**src/rtl/fpregfile_commit_arb_pkg.sv**
```systemverilog
// fpregfile_commit_arb_pkg: shared commit-bus types, arbiter states and regfile geometry.
package fpregfile_commit_arb_pkg;

   localparam int NFPREGADDRMSB = 9;
   localparam int FPRF_ADDRW    = NFPREGADDRMSB + 1;
   localparam int NFPRFROWS     = 2 ** (FPRF_ADDRW - 1);

   typedef enum logic {FPRF_INIT, FPRF_RUN} fprf_arb_state_type;

   typedef struct packed {
      logic clk;
   } iu_clk_type;

   // ph_addr[0] picks the 32-bit half, ph_addr[FPRF_ADDRW-1:1] is the row
   typedef struct packed {
      logic [FPRF_ADDRW-1:0] ph_addr;
      logic [31:0]           ph1_data;
      logic [31:0]           ph2_data;
      logic                  ph1_parity;
      logic                  ph2_parity;
      logic                  ph1_we;
      logic                  ph2_we;
   } fpregfile_commit_type;

endpackage

```
**src/rtl/fpregfile_commit_arb_if.sv**
```systemverilog
// fpregfile_commit_arb_if: commit sources, scoreboard query and regfile write bus of the arbiter.
interface fpregfile_commit_arb_if
   import fpregfile_commit_arb_pkg::*;
#(
   parameter int ADDRW = FPRF_ADDRW
) ();

   logic                 fpu_valid;
   fpregfile_commit_type fpu_cmt;
   logic                 ld_valid;
   logic                 ld_ready;
   fpregfile_commit_type ld_cmt;
   logic [ADDRW-1:0]     chk_addr;
   logic                 chk_hit;
   fpregfile_commit_type rfc;
   logic                 busy;
   logic                 init_done;
   logic                 seq_err;

   modport master (
      output fpu_valid, fpu_cmt, ld_valid, ld_cmt, chk_addr,
      input  ld_ready, chk_hit, rfc, busy, init_done, seq_err
   );

   modport slave (
      input  fpu_valid, fpu_cmt, ld_valid, ld_cmt, chk_addr,
      output ld_ready, chk_hit, rfc, busy, init_done, seq_err
   );

endinterface

```
**src/rtl/fpregfile_commit_arb_cmt_fifo.sv**
```systemverilog
// fprf_cmt_fifo: register FIFO of load commits exposing per-entry valid and address for the hazard compare.
module fprf_cmt_fifo
   import fpregfile_commit_arb_pkg::*;
#(
   parameter int QDEPTH = 4
) (
   input  logic                                 clk,
   input  logic                                 rst,
   input  logic                                 push,
   input  logic                                 pop,
   input  fpregfile_commit_type                 din,
   output fpregfile_commit_type                 head,
   output logic [$clog2(QDEPTH):0]              count,
   output logic [QDEPTH-1:0]                    ent_vld,
   output logic [QDEPTH-1:0][FPRF_ADDRW-1:0]    ent_addr
);

   localparam int PW = $clog2(QDEPTH);
   localparam int CW = PW + 1;

   fpregfile_commit_type mem [QDEPTH];
   logic [PW-1:0] wp, rp;

   always_ff @(posedge clk)
      if (push) mem[wp] <= din;

   // push never targets the slot being popped: ld_ready blocks pushes at full
   always_ff @(posedge clk or posedge rst)
      if (rst) begin
         wp      <= '0;
         rp      <= '0;
         count   <= '0;
         ent_vld <= '0;
      end else begin
         if (push) begin
            wp          <= wp + 1'b1;
            ent_vld[wp] <= 1'b1;
         end
         if (pop) begin
            rp          <= rp + 1'b1;
            ent_vld[rp] <= 1'b0;
         end
         count <= count + CW'(push) - CW'(pop);
      end

   assign head = mem[rp];

   always_comb
      for (int i = 0; i < QDEPTH; i++) ent_addr[i] = mem[i].ph_addr;

endmodule

```
**src/rtl/fpregfile_commit_arb.sv**
```systemverilog
// fpregfile_commit_arb: merges FPU and FP-load commits onto the registered regfile write bus.
// Define FPREGFILE_INIT_EN to add a post-reset sweep that zeroes every row before RUN.
module fpregfile_commit_arb
   import fpregfile_commit_arb_pkg::*;
#(
   parameter int ADDRW  = FPRF_ADDRW,
   parameter int QDEPTH = 4
) (
   input iu_clk_type             gclk,
   input logic                   rst,
   fpregfile_commit_arb_if.slave bus
);

   localparam int CW = $clog2(QDEPTH) + 1;
   localparam int RW = ADDRW - 1;
`ifdef FPREGFILE_INIT_EN
   localparam fprf_arb_state_type RST_STATE = FPRF_INIT;
`else
   localparam fprf_arb_state_type RST_STATE = FPRF_RUN;
`endif

   logic                             clk;
   fprf_arb_state_type               state;
   logic [RW-1:0]                    row;
   logic [CW-1:0]                    count;
   logic [QDEPTH-1:0]                ent_vld;
   logic [QDEPTH-1:0][FPRF_ADDRW-1:0] ent_addr;
   fpregfile_commit_type             head, idle, sweep, rfc_d, rfc_q;
   logic                             init_done_q, seq_err_q, fpu_go, ld_acc, pop, byp, push, hit;

   assign clk          = gclk.clk;
   assign bus.ld_ready = !rst && state == FPRF_RUN && count < CW'(QDEPTH);
   assign ld_acc       = bus.ld_valid && bus.ld_ready;
   assign fpu_go       = bus.fpu_valid && init_done_q;
   assign pop          = state == FPRF_RUN && !fpu_go && count != '0;
   assign byp          = !fpu_go && count == '0 && ld_acc;
   assign push         = ld_acc && !byp;

   fprf_cmt_fifo #(.QDEPTH(QDEPTH)) u_fifo (
      .clk      (clk),
      .rst      (rst),
      .push     (push),
      .pop      (pop),
      .din      (bus.ld_cmt),
      .head     (head),
      .count    (count),
      .ent_vld  (ent_vld),
      .ent_addr (ent_addr)
   );

   // an idle slot keeps address/data so the write port only sees the enables drop
   always_comb begin
      idle        = rfc_q;
      idle.ph1_we = 1'b0;
      idle.ph2_we = 1'b0;
      sweep         = '0;
      sweep.ph_addr = {row, 1'b0};
      sweep.ph1_we  = 1'b1;
      sweep.ph2_we  = 1'b1;
      rfc_d = state == FPRF_INIT ? sweep :
              fpu_go             ? bus.fpu_cmt :
              pop                ? head :
              byp                ? bus.ld_cmt : idle;
      hit = 1'b0;
      for (int i = 0; i < QDEPTH; i++)
         hit = hit | (ent_vld[i] && ((ent_addr[i] ^ bus.chk_addr) >> 1) == '0);
   end

   always_ff @(posedge clk or posedge rst)
      if (rst) begin
         state       <= RST_STATE;
         row         <= '0;
         rfc_q       <= '0;
         init_done_q <= 1'b0;
         seq_err_q   <= 1'b0;
      end else begin
         rfc_q       <= rfc_d;
         init_done_q <= state == FPRF_RUN;
         if (bus.fpu_valid && !init_done_q) seq_err_q <= 1'b1;
         if (state == FPRF_INIT) begin
            row <= row + 1'b1;
            if (row == RW'(NFPRFROWS - 1)) state <= FPRF_RUN;
         end
      end

   assign bus.rfc       = rfc_q;
   assign bus.busy      = count != '0;
   assign bus.chk_hit   = hit;
   assign bus.init_done = init_done_q;
   assign bus.seq_err   = seq_err_q;

endmodule

```
**src/flat_wrapper.sv**
```systemverilog
// flat-port wrapper written by rule: the top's interface ports become plain ports
module fpregfile_commit_arb_flat import fpregfile_commit_arb_pkg::*;
#(
   parameter int ADDRW  = FPRF_ADDRW,
   parameter int QDEPTH = 4
)
  (gclk, rst, bus_fpu_valid, bus_fpu_cmt, bus_ld_valid, bus_ld_cmt, bus_chk_addr, bus_ld_ready, bus_chk_hit, bus_rfc, bus_busy, bus_init_done, bus_seq_err);
  fpregfile_commit_arb_if #(.ADDRW(ADDRW)) bus_i ();
  input iu_clk_type gclk;
  input logic rst;
  input wire logic [$bits(bus_i.fpu_valid)-1:0] bus_fpu_valid;
  input wire logic [$bits(bus_i.fpu_cmt)-1:0] bus_fpu_cmt;
  input wire logic [$bits(bus_i.ld_valid)-1:0] bus_ld_valid;
  input wire logic [$bits(bus_i.ld_cmt)-1:0] bus_ld_cmt;
  input wire logic [$bits(bus_i.chk_addr)-1:0] bus_chk_addr;
  output wire logic [$bits(bus_i.ld_ready)-1:0] bus_ld_ready;
  output wire logic [$bits(bus_i.chk_hit)-1:0] bus_chk_hit;
  output wire logic [$bits(bus_i.rfc)-1:0] bus_rfc;
  output wire logic [$bits(bus_i.busy)-1:0] bus_busy;
  output wire logic [$bits(bus_i.init_done)-1:0] bus_init_done;
  output wire logic [$bits(bus_i.seq_err)-1:0] bus_seq_err;
  assign bus_i.fpu_valid = bus_fpu_valid;
  assign bus_i.fpu_cmt = bus_fpu_cmt;
  assign bus_i.ld_valid = bus_ld_valid;
  assign bus_i.ld_cmt = bus_ld_cmt;
  assign bus_i.chk_addr = bus_chk_addr;
  assign bus_ld_ready = bus_i.ld_ready;
  assign bus_chk_hit = bus_i.chk_hit;
  assign bus_rfc = bus_i.rfc;
  assign bus_busy = bus_i.busy;
  assign bus_init_done = bus_i.init_done;
  assign bus_seq_err = bus_i.seq_err;
  fpregfile_commit_arb #(.ADDRW(ADDRW), .QDEPTH(QDEPTH)) u_core (.gclk(gclk), .rst(rst), .bus(bus_i));
endmodule
```
**config.mk**
```make
export PLATFORM = asap7
export DESIGN_NAME = fpregfile_commit_arb_flat
export DESIGN_NICKNAME = d
export VERILOG_FILES = /design/src/rtl/fpregfile_commit_arb_pkg.sv /design/src/rtl/fpregfile_commit_arb_if.sv /design/src/rtl/fpregfile_commit_arb_cmt_fifo.sv /design/src/rtl/fpregfile_commit_arb.sv /design/src/flat_wrapper.sv
export SDC_FILE = /design/constraint.sdc
export NUM_CORES = 1
export LEC_CHECK = 0
export BUFFER_PORTS_ARGS = -buffer_cell BUFx2_ASAP7_75t_R
export CAP_MARGIN = 5
export CELL_PAD_IN_SITES_DETAIL_PLACEMENT = 1
export CELL_PAD_IN_SITES_GLOBAL_PLACEMENT = 1
export CORE_ASPECT_RATIO = 1.25
export CORE_MARGIN = 1
export CORE_UTILIZATION = 43
export CORNER = TC
export DETAILED_ROUTE_END_ITERATION = 10
export PLACE_DENSITY = 0.8
export REMOVE_ABC_BUFFERS = 1
export SYNTH_ARGS = -nofsm -noshare
export SYNTH_HDL_FRONTEND = slang
export SYNTH_SLANG_ARGS = --single-unit
```
**constraint.sdc**
```tcl
# times in ps, capacitances in fF
create_clock -name gclk -period 500 [get_ports gclk]
set_input_delay 25 -clock gclk [delete_from_list [all_inputs] [get_ports gclk]]
set_output_delay 25 -clock gclk [all_outputs]
set_load 0.5 [all_outputs]
```
### After elaboration in Yosys (flattened, before gate mapping)

Memory sizes are Yosys's and may differ from the RTL's.
Cells that the tools add are included.

| word-level totals | value |
|---|---|
| register bits | 101 |
| bits in latches | 0 |
| RAM bits | 312 |
| memory bits (read-only) | 0 |
| bits of input ports | 170 |
| output and inout bits | 83 |
| word-level logic and storage cells | 78 |
| memories kept | 1 |

| operators by class | value |
|---|---|
| $add $sub $neg | 5 |
| $mul | 0 |
| div/mod/pow operators | 0 |
| $lt $le $gt $ge | 5 |
| equal/unequal tests | 2 |
| shifts and indexed selects | 0 |
| mux-type cells | 14 |
| bitwise gates (word level) | 10 |
| reductions and logical operators | 26 |

Memory list:

| name | words | bits a word | rd ports | clocked after memory_dff | wr ports | RTL line | source |
|---|---|---|---|---|---|---|---|
| u_core.u_fifo.mem | 4 | 78 | 5 | 0 | 1 | fpregfile_commit_arb_cmt_fifo.sv:21 | `fpregfile_commit_type mem [QDEPTH];` |

Operators with widths:

| kind | count |
|---|---|
| $mux 78 | 4 |
| $logic_not 10->1 | 4 |
| $xor 10x10->10 | 4 |
| $logic_and 1x1->1 | 16 |
| $add 9x1->9 const B | 1 |
| $eq 9x9->1 const B | 1 |
| $mux 4 | 2 |
| $lt 2x3->1 const B | 2 |
| $mux 1 | 6 |
| $add 2x1->2 const B | 2 |
| $and 4x4->4 | 1 |
| $demux 1 s2 | 2 |
| $ge 2x1->1 const B | 2 |
| $logic_not 1->1 | 4 |
| $ne 4x4->1 const B | 1 |
| $not 4->4 | 1 |
| $or 4x4->4 | 1 |
| $add 3x1->3 | 1 |
| $logic_not 3->1 | 1 |
| $lt 3x3->1 const B | 1 |
| $or 1x1->1 | 3 |
| $reduce_bool 3->1 | 1 |
| $sub 3x1->3 | 1 |

### Longest topological paths before layout

Gate-level depths: netlist of run 1.

| depth | value |
|---|---|
| word-level depth | 10 |
| mapped depth | 9 |
| gate-level depth less buffers | 7 |

### Modules after synthesis

A second synthesis of run 1 with hierarchy kept.

| unflattened totals | value |
|---|---|
| cell total of the unflattened synthesis | 2369 |
| area total of the unflattened synthesis | 303.016 µm² |

Modules (own cells, without submodules):

| module | times used | cells an instance | area each (µm²) | seq. area each (µm²) |
|---|---|---|---|---|
| fprf_cmt_fifo | 1 | 1891 | 225.013 | 95.149 |
| fpregfile_commit_arb | 1 | 478 | 78.003 | 34.117 |

### Worst setup path after synthesis of run 1

Ideal clock, no wire load.

| path | value |
|---|---|
| path kind | in2reg |
| start | in rst |
| end | reg u_core.rfc_q, in the netlist u_core.bus.rfc[36] |
| setup time | 19.7 ps |
| data arrival time | 539.1 ps |
| data required time | 480.3 ps |
| slack | -58.8 ps |
| stages on the path | 7 |
| buffers on the path | 2 |
| path through | INVx1 > AND3x2 > AND3x2 > BUFx6f > BUFx4f > AO222x2 > OA211x2 |

| on the way | value |
|---|---|
| longest elaborated chain between the ends | 6 |

Ends and longest elaborated chain:

| item | RTL line | source |
|---|---|---|
| start, declared | flat_wrapper.sv:10 | `input logic rst;` |
| $logic_not 1->1 | fpregfile_commit_arb.sv:32 | `assign bus.ld_ready = !rst && state == FPRF_RUN && count < CW'(QDEPTH);` |
| $logic_and 1x1->1 (2 in a row) | fpregfile_commit_arb.sv:32 |  |
| net bus_ld_ready | flat_wrapper.sv:16 | `output wire logic [$bits(bus_i.ld_ready)-1:0] bus_ld_ready;` |
| $logic_and 1x1->1 | fpregfile_commit_arb.sv:33 | `assign ld_acc = bus.ld_valid && bus.ld_ready;` |
| $logic_and 1x1->1 | fpregfile_commit_arb.sv:36 | `assign byp = !fpu_go && count == '0 && ld_acc;` |
| $ne 4x4->1 (no line) | - |  |
| end signal, assigned | fpregfile_commit_arb.sv:77 | `rfc_q <= rfc_d;` |
| end, declared | fpregfile_commit_arb.sv:28 | `fpregfile_commit_type head, idle, sweep, rfc_d, rfc_q;` |

The timed path passes the listed nets, and every way through them passes these cells.
A chain may end at the register's enable or synchronous reset.

### Worst setup path after layout of run 1

| path | value |
|---|---|
| start | reg u_core.u_fifo.rp[1] |
| end | reg u_core.rfc_q, in the netlist u_core.bus.rfc[28] |

| on the way | value |
|---|---|
| longest elaborated chain between the ends | 4 |

Ends and longest elaborated chain:

| item | RTL line | source |
|---|---|---|
| start, declared | fpregfile_commit_arb_cmt_fifo.sv:22 | `logic [PW-1:0] wp, rp;` |
| start signal, assigned | fpregfile_commit_arb_cmt_fifo.sv:40 | `rp <= rp + 1'b1;` |
| $mem_v2 4x78 | - |  |
| $mux 78 | fpregfile_commit_arb.sv:62 | `pop ? head :` |
| $mux 78 | fpregfile_commit_arb.sv:61 | `fpu_go ? bus.fpu_cmt :` |
| $mux 78 | fpregfile_commit_arb.sv:60 | `rfc_d = state == FPRF_INIT ? sweep :` |

No other way between the ends.

==> impl_metrics.toml, run 1 <==
[synth]
synth_simple_gate_area_share_pct = 17.3
netlist_instances = 2110
synth_seq_cells = 413
ys_types = 38
synth_fa_ha_area_share_pct = 0.113
yosysWarnings = 1
synth_xor_area_share_pct = 2.11
synth-compound-area-share_pct = 27.9
synth-seq-area-share_pct = 43.6
yosys_most_used_dff = "DFFHQNx1"
synthArstFlopShare_pct = 24.5
synth_comb_area_leader = "compound AO/OA/AOI/OAI gates"
avgSynthCellArea_sq_um = 0.141
syn_area_sq_um = 297

[clock_tree]
ctsResizeCount = 0
hold_buffers = 429
h-tree-depth = 1
postCtsSetupBuffers = 0
root_buffer = "BUFx8"
numCtsBuffers = 22
cts_tree = "built"
clock_latency_ps = 96
clkSinkCount = 413
clk_pin_slew_ps = 19
cts_buffer_depth = 3

[status]
status = "complete, but fails checks"
violations = "slew limit"

[cells_and_area]
final_cell_mix = "685 x BUFx2, 467 x NAND2x1, 312 x OA21x2, 312 x DFFHQNx1, 167 x INVx1"
area_delta_synth_final_pct = 18.9
fin_util_pct = 51.6
final_area_sq_um = 353
final_nets = 2952
drive_gt1_share_pct = 50.8
final_common_cell = "BUFx2"
diodes = 0

[worst_hold_path]
worst_hold_path_type = "in -> reg"

[route]
wl_m4_microns = 615
drt_iter0_markers = 403
drc_errors = 0
drt-m2-wl_microns = 2790
wire_per_inst_microns = 2.49
ant_nets = 0
routed_via_density = 7.37
dr_wl_m3_microns = 3890
finalWirelength_microns = 7500
dr.pass1.iters = 4
vias = 22200

[place]
hpwl_microns = 4450
io_buffers = 251
dpl_cell_area_sq_um = 312
place_congestion = 0.558
pre_cts_ws_ps = 107

[floorplan]
num_io_pins = 253
coreArea_sq_um = 683
die_x_microns = 25.5
start_util_pct = 43.4
die_h_microns = 31.4
die-area_sq_um = 799
rows = 108

[timing]
rsz0062_at_grt = "no"
worstMarginPinSlew_ps = 372
hold_viol_final = 0
fin_crit_ps = 438
final_max_slew_viol_count = 46
slew_headroom_pct = -16.3
finalClockSkew_ps = 10.4
period_share_pct = 87.7
fin_ws_ps = 61.6
setup_viol = 0
clock.fmax_mhz = 2280

[worst_setup_path]
cp-end-kind = "register"
crit_fanout = 132
crit_type = "reg -> reg"
cpPeakStageDelay_ps = 79
worstPathCellList = "BUFx10 > OR2x2 > OAI21x1 > AO21x1 > AO222x2 > OA211x2"
crit_arrival_ps = 521
worst_ep_required_time_ps = 583
cp_num_buf_inv = 1
slowest_stage = "DFFASRHQNx1"
path_delay_family = "compound AO/OA/AOI/OAI gates"
critPathLaunchType = "register"

[power]
seq_power_share_pct = 50.8
p_int_uw = 1330
power_density_nw_per_um2 = 4880
vdd_drop_max_v = 0.00247
p_sw_uw = 392
pwr-share-clk_pct = 43.1
p_sw_share_pct = 22.8
leakage_uw = 0.363
power_frac_comb_pct = 6.1

[global_route]
grt_pass1_vias = 22000
gr-total-overflow = 0
grt_max_degree = 133
grt_pass1_wl_microns = 11700
grt_usage_pct = 11.1

[job]
cap_violations = 0
## sequential cells by signal, summed over array words and instances, names as in the netlist
signal	count
u_core.bus.init_done	1
u_core.bus.rfc	78
u_core.bus.seq_err	1
u_core.row	9
u_core.state	1
u_core.u_fifo.count	3
u_core.u_fifo.ent_vld	4
u_core.u_fifo.mem	312
u_core.u_fifo.rp	2
u_core.u_fifo.wp	2
## synthesized netlist by cell type (3+ instances only)
cell type | n | area, sq um
BUFx4f | 5 | 0.583
INVx2 | 4 | 0.233
DFFASRHQNx1 | 101 | 38.3
XOR2x2 | 4 | 0.642
OR3x1 | 4 | 0.350
OA211x2 | 146 | 17.0
OR4x2 | 4 | 0.467
BUFx2 | 88 | 6.42
NOR2x1 | 3 | 0.262
OAI21x1 | 83 | 9.68
AO21x1 | 92 | 8.05
DFFHQNx1 | 312 | 91.0
NAND2x1 | 467 | 40.9
BUFx12f | 28 | 7.35
AND2x2 | 6 | 0.525
AO221x1 | 13 | 1.90
OA21x2 | 312 | 31.8
BUFx3 | 46 | 4.02
INVx1 | 169 | 7.39
BUFx6f | 4 | 0.583
OR2x2 | 78 | 6.82
AO22x1 | 9 | 1.18
AO222x2 | 68 | 11.9
OR4x1 | 6 | 0.612
XNOR2x2 | 35 | 5.61
OR5x1 | 6 | 0.700
## layer usage
layer / vias up / track usage [%] / share of wire, %
M2: 12500 / 25.6 / 37
M1: 8413 / - / -
M7: - / 0 / 0
M3: 1138 / 24.3 / 52
M4: 178 / 1.73 / 8.2
M6: 0 / 0 / 0
M5: 0 / 2.05 / 2.6
## cell type report
type                            instances  area (sq um)
Clock inverter                          5         0.408
Tie cell                              101          4.42
Sequential cell                       413           129
Fill cell                            4594           331
Clock buffer                           35          9.35
Inverter                              173          7.70
Timing Repair Buffer                  718          54.5
Multi-Input combinational cell       1352           141
Tap cell                              216          6.30
## path summary, 6_finish.rpt
| kind | startpoint | end | slack, ps | cells past startpoint |
|---|---|---|---|---|
| min | bus_fpu_cmt[8] | u_core.bus.rfc[8] | 6 | 4 |
| min reg2reg | u_core.u_fifo.ent_vld[3] | u_core.u_fifo.ent_vld[3] | 60 | 1 |
| min in group asynchronous | rst | u_core.u_fifo.count[2] | 17 | 5 |
| max reg2reg | u_core.u_fifo.rp[1] | u_core.bus.rfc[28] | 62 | 6 |
| max in group asynchronous | rst | u_core.state | 403 | 5 |
| max | u_core.u_fifo.rp[1] | u_core.bus.rfc[28] | 62 | 6 |
## metrics by stage
stage / TNS [ps] / hold slack [ps] / instances / total power [uW]
2_1_floorplan: -100199 / 32.1 / 2039 / 922
3_3_place_gp: 0 / 54.6 / 2544 / 961
3_5_place_dp: 0 / 55.0 / 2544 / 962
4_1_cts: 0 / 0.0405 / 3013 / 1730
5_1_grt: 0 / 0.358 / 3013 / 1760
6_report: 0 / 5.86 / 3013 / 1720
## kinds of logic after synthesis
group,count (synthesis)
buffers and inverters,344
adders and majority gates,2
AOI/OAI and AO/OA,732
DFF,413
other,1
xor gates and xnor gates,39
and+or+nand+nor,579
## worst reg2reg max path, stage delays in order, from the launching register on
cell and delay (ps):
DFFASRHQNx1 79, BUFx10 50, OR2x2 186, OAI21x1 13
AO21x1 25, AO222x2 43, OA211x2 32
## power groups by stage
stage / clock network, uW / registers [uW] / logic, uW
after floorplan: 0 / 906 / 15.5
after global placement: 0 / 906 / 55.5
after detailed placement: 0 / 906 / 56.0
after CTS: 750 / 877 / 103
after global routing: 777 / 873 / 109
final: 743 / 875 / 104
No activity file was read; power rests on OpenSTA's default activity.
==> inputs of run 2 (changes only) <==
--- a/config.mk
+++ b/config.mk
@@ -14,7 +14,7 @@
 export CORE_UTILIZATION = 43
 export CORNER = TC
 export DETAILED_ROUTE_END_ITERATION = 10
-export PLACE_DENSITY = 0.8
+export PLACE_DENSITY_LB_ADDON = 0.1
 export REMOVE_ABC_BUFFERS = 1
 export SYNTH_ARGS = -nofsm -noshare
 export SYNTH_HDL_FRONTEND = slang
==> run 2 against run 1 <==
  * The flow finishes with violations (setup timing)
  * Maximum frequency shrank 13%
  * Critical endpoint is now u_core.bus.rfc[8]
  * Non-clock buffer count fell by 4
  * Critical path type unchanged
  * Highest routed layer unchanged
  * Design area grew 0.17%
  * Final cell count hardly changed
==> impl_metrics.toml, run 2 (synthesis results as in run 1) <==
[route]
drt-m2-wl_microns = 2930
wl_m4_microns = 464
drt_iter0_markers = 310
ant_nets = 0
routed_via_density = 7.27
dr.pass1.iters = 4
drc_errors = 0
vias = 21900
dr_wl_m3_microns = 3730
finalWirelength_microns = 7320
wire_per_inst_microns = 2.43

[cells_and_area]
layout.cells.non_filler = 3010
final_nets = 2949
drive_gt1_share_pct = 50.8
largest_reg_flops = 312
top_register = "u_core.u_fifo.mem"
area_delta_synth_final_pct = 19.1
regArea_sq_um = 129
final_cell_mix = "689 x BUFx2, 467 x NAND2x1, 312 x OA21x2, 312 x DFFHQNx1, 167 x INVx1"
multi_input_area_sq_um = 141
diodes = 0
final_common_cell = "BUFx2"
nFillCells = 4726

[floorplan]
start_util_pct = 43.4
die_x_microns = 25.5
rows = 108
num_io_pins = 253
die-area_sq_um = 799
coreArea_sq_um = 683
die_h_microns = 31.4

[power]
p_sw_share_pct = 22.8
power_frac_comb_pct = 6.0
power_density_nw_per_um2 = 4900
p_int_uw = 1340
vdd_drop_max_v = 0.00263
p_sw_uw = 395
leakage_uw = 0.364
seq_power_share_pct = 50.6
pwr-share-clk_pct = 43.4

[timing]
clock.fmax_mhz = 1990
period_share_pct = 100
finalClockSkew_ps = 11.1
slew_headroom_pct = 15.2
fin_crit_ps = 501
final.setup.tns_ps = -3.36
worstMarginPinSlew_ps = 271
fin_ws_ps = -1.43
hold_viol_final = 0
setup_viol = 3
final_max_slew_viol_count = 0

[place]
hpwl_microns = 4280
place_congestion = 0.554
dpl.cell_count = 2536
io_buffers = 251

[worst_setup_path]
crit_type = "reg -> reg"
worst_ep_required_time_ps = 572
critPathLaunchType = "register"
cp-end-kind = "register"
crit_arrival_ps = 574
cpPeakStageDelay_ps = 87
worstPathCellList = "INVx2 > BUFx3 > AND3x1 > BUFx24 > OA211x2"
crit_fanout = 103
slowest_stage = "DFFASRHQNx1"

[global_route]
grt_pass1_vias = 21700
grt_max_degree = 143
gr-total-overflow = 0
grt_usage_pct = 10.9
grt_pass1_wl_microns = 11400

[worst_hold_path]
worst_hold_path_type = "in -> async"

[clock_tree]
h-tree-depth = 1
clkSinkCount = 413
clk_pin_slew_ps = 17
root_buffer = "BUFx8"
numCtsBuffers = 23
ctsResizeCount = 0
cts_buffer_depth = 3
cts_tree = "built"
clock_latency_ps = 96

[status]
violations = "setup timing"
status = "complete, but fails checks"

[job]
cap_violations = 0
-- run 2: changes by cell type in the layout (fill, tap and decap cells not counted), sizes merged --
cell	delta
BUF	-3
INV	-1
CKINVDC	+1
-- run 2: power by group through the flow --
stage	Clock, uW	Combinational (uW)	Sequential (uW)
3_3_place_gp	0	56.5	906
4_1_cts	762	102	878
3_5_place_dp	0	56.7	906
5_1_grt	788	110	874
2_1_floorplan	0	15.5	906
6_report	751	104	876
-- run 2: repair_timing --
action / in CTS / in global routing
endpoints found under the setup margin: 0 / 0
setup buffers: 0 / 0
hold buffers: 426 / 7
hold endpoints to repair: 491 / 7
-- run 2: critical path, delay by kind of cell (launching register included) --
family / cells / cell delay [ps]
compound gates: 1 / 63
buf+inv: 3 / 164
flops: 1 / 87
simple gates: 1 / 61
-- run 2: worst paths after layout --
check	startpoint	end	slack, ps	cells past startpoint
worst max-delay path	u_core.state	u_core.bus.rfc[8]	-1	5
worst min-delay path	rst	u_core.bus.rfc[1]	3	5
max in group asynchronous	rst	u_core.state	390	5
worst min register to register	u_core.u_fifo.ent_vld[3]	u_core.u_fifo.ent_vld[3]	62	1
min in group gclk	bus_fpu_cmt[60]	u_core.bus.rfc[60]	4	4
worst max register to register	u_core.state	u_core.bus.rfc[8]	-1	5
-- run 2: layer usage --
layer / vias to the layer above / track usage, % / share of wire, %
M1: 8407 / - / -
M2: 12500 / 25.2 / 40
M3: 837 / 23.6 / 51
M4: 172 / 1.72 / 6.3
M5: 0 / 2.12 / 2.6
M6: 0 / 0 / 0
M7: - / 0 / 0
-- run 2: stage by stage --
| stage | util [%] | instance area [sq um] | setup slack [ps] | total power, uW | hold slack (ps) |
|---|---|---|---|---|---|
| after global placement | 45.6 | 312 | 64.5 | 962 | 54.6 |
| after global routing | 51.7 | 353 | -4.89 | 1770 | 0.368 |
| after CTS | 51.6 | 353 | 63.4 | 1740 | 0.110 |
| after detailed placement | 45.6 | 312 | 73.7 | 963 | 54.9 |
| final | 51.7 | 353 | -1.43 | 1730 | 2.52 |
| after floorplan | - | 282 | -984 | 922 | 32.1 |
-- run 2: layout make-up --
| type | instances | share of cell area [%] |
|---|---|---|
| Clock buffer | 36 | 2.68 |
| Clock inverter | 5 | 0.190 |
| Inverter | 173 | 2.18 |
| Multi-Input combinational cell | 1352 | 39.8 |
| Sequential cell | 413 | 36.6 |
| Tap cell | 216 | 1.78 |
| Tie cell | 101 | 1.25 |
| Timing Repair Buffer | 714 | 15.5 |
==> inputs of run 3 (changes only) <==
--- a/config.mk
+++ b/config.mk
@@ -14,7 +14,7 @@
 export CORE_UTILIZATION = 43
 export CORNER = TC
 export DETAILED_ROUTE_END_ITERATION = 10
-export PLACE_DENSITY_LB_ADDON = 0.1
+export PLACE_DENSITY_LB_ADDON = 0.12
 export REMOVE_ABC_BUFFERS = 1
 export SYNTH_ARGS = -nofsm -noshare
 export SYNTH_HDL_FRONTEND = slang
==> run 3 against run 2 <==
  * Highest routed layer is now M7
  * Design area is 0.76% lower
  * Global-route usage hardly changed
  * Non-clock buffer count is 17 lower
  * First-iteration DRC count is 2.3% higher
  * Maximum frequency is 18% higher
  * Worst setup slack better by 76 ps
  * Flip-flop and latch count stayed put
  * Sequential share of layout area is 0.28 points higher
  * The flow now finishes without violations
  * Count of clock-buffer cells in the layout stayed put
  * Combinational power hardly changed
  * Critical path depth is 2 higher
  * Register-to-register slack better by 76 ps
==> impl_metrics.toml, run 3 (synthesis results as in run 1) <==
[worst_setup_path]
cp-end-kind = "register"
cpPeakStageDelay_ps = 96
rrSetupSlack_ps = 74
r2r-end = "u_core.u_fifo.mem[1][39]"
reg2reg_depth = 7
rr_startpoint = "u_core.u_fifo.count[2]"
crit_fanout = 49
crit_type = "reg -> reg"
worstPathCellList = "INVx2 > OR4x1 > OR4x2 > BUFx6f > NAND2x1 > OA21x2 > BUFx2"
slowest_stage = "OR4x2"
worst_ep_required_time_ps = 578
crit_end = "u_core.u_fifo.mem[1][39]"
crit_start = "u_core.u_fifo.count[2]"
critPathLaunchType = "register"
crit_arrival_ps = 504

[timing]
hold_viol_final = 0
period_share_pct = 85.1
final.setup.tns_ps = 0
final_max_slew_viol_count = 0
fin_crit_ps = 426
setup_viol = 0
worstMarginPinSlew_ps = 217
fin_ws_ps = 74.5
finalClockSkew_ps = 10.0
slew_headroom_pct = 32.3
rsz0062_at_grt = "no"
clock.fmax_mhz = 2350

[place]
place_congestion = 0.555
pre_cts_ws_ps = 117
dpl_cell_area_sq_um = 312
io_buffers = 251
hpwl_microns = 4420

[floorplan]
die_x_microns = 25.5
num_io_pins = 253
start_util_pct = 43.4
coreArea_sq_um = 683
die-area_sq_um = 799
die_h_microns = 31.4
rows = 108

[cells_and_area]
final_area_sq_um = 351
diodes = 0
final_cell_mix = "663 x BUFx2, 467 x NAND2x1, 312 x OA21x2, 312 x DFFHQNx1, 167 x INVx1"
drive_gt1_share_pct = 50.5
nFillCells = 4591
top_register = "u_core.u_fifo.mem"
final_nets = 2932
final_common_cell = "BUFx2"
largest_reg_flops = 312
area_delta_synth_final_pct = 18.2

[global_route]
grt_pass1_vias = 21800
grt_usage_pct = 10.9
grt_max_degree = 102
grt_pass1_wl_microns = 11400
gr-total-overflow = 0

[worst_hold_path]
worst_hold_path_type = "in -> reg"
whs_path_depth = 4

[power]
power_density_nw_per_um2 = 4780
power_frac_comb_pct = 6.0
pwr-share-clk_pct = 41.6
seq_power_share_pct = 52.4
p_int_uw = 1290
p_sw_uw = 387
p_sw_share_pct = 23.1
vdd_drop_max_v = 0.00243
leakage_uw = 0.362
power.total_uw = 1670

[clock_tree]
cts_buffer_depth = 3
cts_tree = "built"
clock_latency_ps = 96
h-tree-depth = 1
clk_pin_slew_ps = 17
ctsResizeCount = 0
clkSinkCount = 413
root_buffer = "BUFx8"
numCtsBuffers = 23

[route]
wire_per_inst_microns = 2.46
routed_via_density = 7.33
ant_nets = 0
drc_errors = 0
vias = 21900
drt_iter0_markers = 317
dr.pass1.iters = 4
finalWirelength_microns = 7350

[job]
cap_violations = 0

[status]
status = "finished clean"
-- run 3: cell types whose count changed in the layout (fill, tap and decap cells not counted), sizes merged --
cell,delta
BUF,-17
INV,+1
CKINVDC,-1
-- run 3: area by class of cell --
type | instances | area [sq um] | share of cell area, %
Clock buffer | 36 | 8.53 | 2.43
Clock inverter | 5 | 0.408 | 0.116
Inverter | 173 | 7.70 | 2.20
Multi-Input combinational cell | 1352 | 141 | 40.1
Sequential cell | 413 | 129 | 36.9
Tap cell | 216 | 6.30 | 1.80
Tie cell | 101 | 4.42 | 1.26
Timing Repair Buffer | 697 | 53.2 | 15.2
-- run 3: layer usage --
metal | vias up | GRT usage [%] | routed length (microns) | part of all wire [%]
M6 | 2 | 0.425 | 10 | 0.14
M5 | 2 | 1.52 | 167 | 2.3
M1 | 8373 | - | - | -
M7 | - | 0.578 | 15 | 0.20
M2 | 12500 | 24.9 | 2930 | 40
M4 | 154 | 1.66 | 478 | 6.5
M3 | 858 | 23.7 | 3750 | 51
-- run 3: through the flow --
| stage | utilization [%] | hold slack, ps | instances |
|---|---|---|---|
| floorplan | - | 32.1 | 2039 |
| global placement | 45.7 | 55.2 | 2547 |
| detailed placement | 45.7 | 55.0 | 2547 |
| CTS | 51.3 | 0.197 | 2992 |
| global route | 51.3 | 0.476 | 2993 |
| finish | 51.3 | 5.16 | 2993 |
-- run 3: worst min-delay path by stage --
stage,start,end,slack (ps)
6_report,bus_fpu_cmt[27],u_core.bus.rfc[27],5
5_1_grt,bus_fpu_cmt[60],u_core.bus.rfc[60],0.5
4_1_cts,bus_fpu_cmt[28],u_core.bus.rfc[28],0.2
3_5_place_dp,bus_fpu_valid,u_core.bus.seq_err,55
3_3_place_gp,bus_fpu_valid,u_core.bus.seq_err,55
2_1_floorplan,bus_fpu_valid,u_core.bus.seq_err,32
-- run 3: critical path, delay by kind of cell, from the launching register on --
family / cells / cell delay [ps]
simple gates: 3 / 183
flops: 1 / 77
compound gates: 1 / 26
buf+inv: 3 / 85
-- run 3: power by group through the flow --
| stage | registers (uW) | clock network (uW) | logic (uW) |
|---|---|---|---|
| CTS | 878 | 708 | 99.6 |
| finish | 877 | 697 | 101 |
| global placement | 906 | 0 | 56.1 |
| floorplan | 906 | 0 | 15.5 |
| global route | 874 | 736 | 106 |
| detailed placement | 906 | 0 | 56.4 |
-- run 3: timing repair --
item	CTS	global route
setup buffers	0	0
hold buffers	404	1
endpoints found under the hold margin	491	1
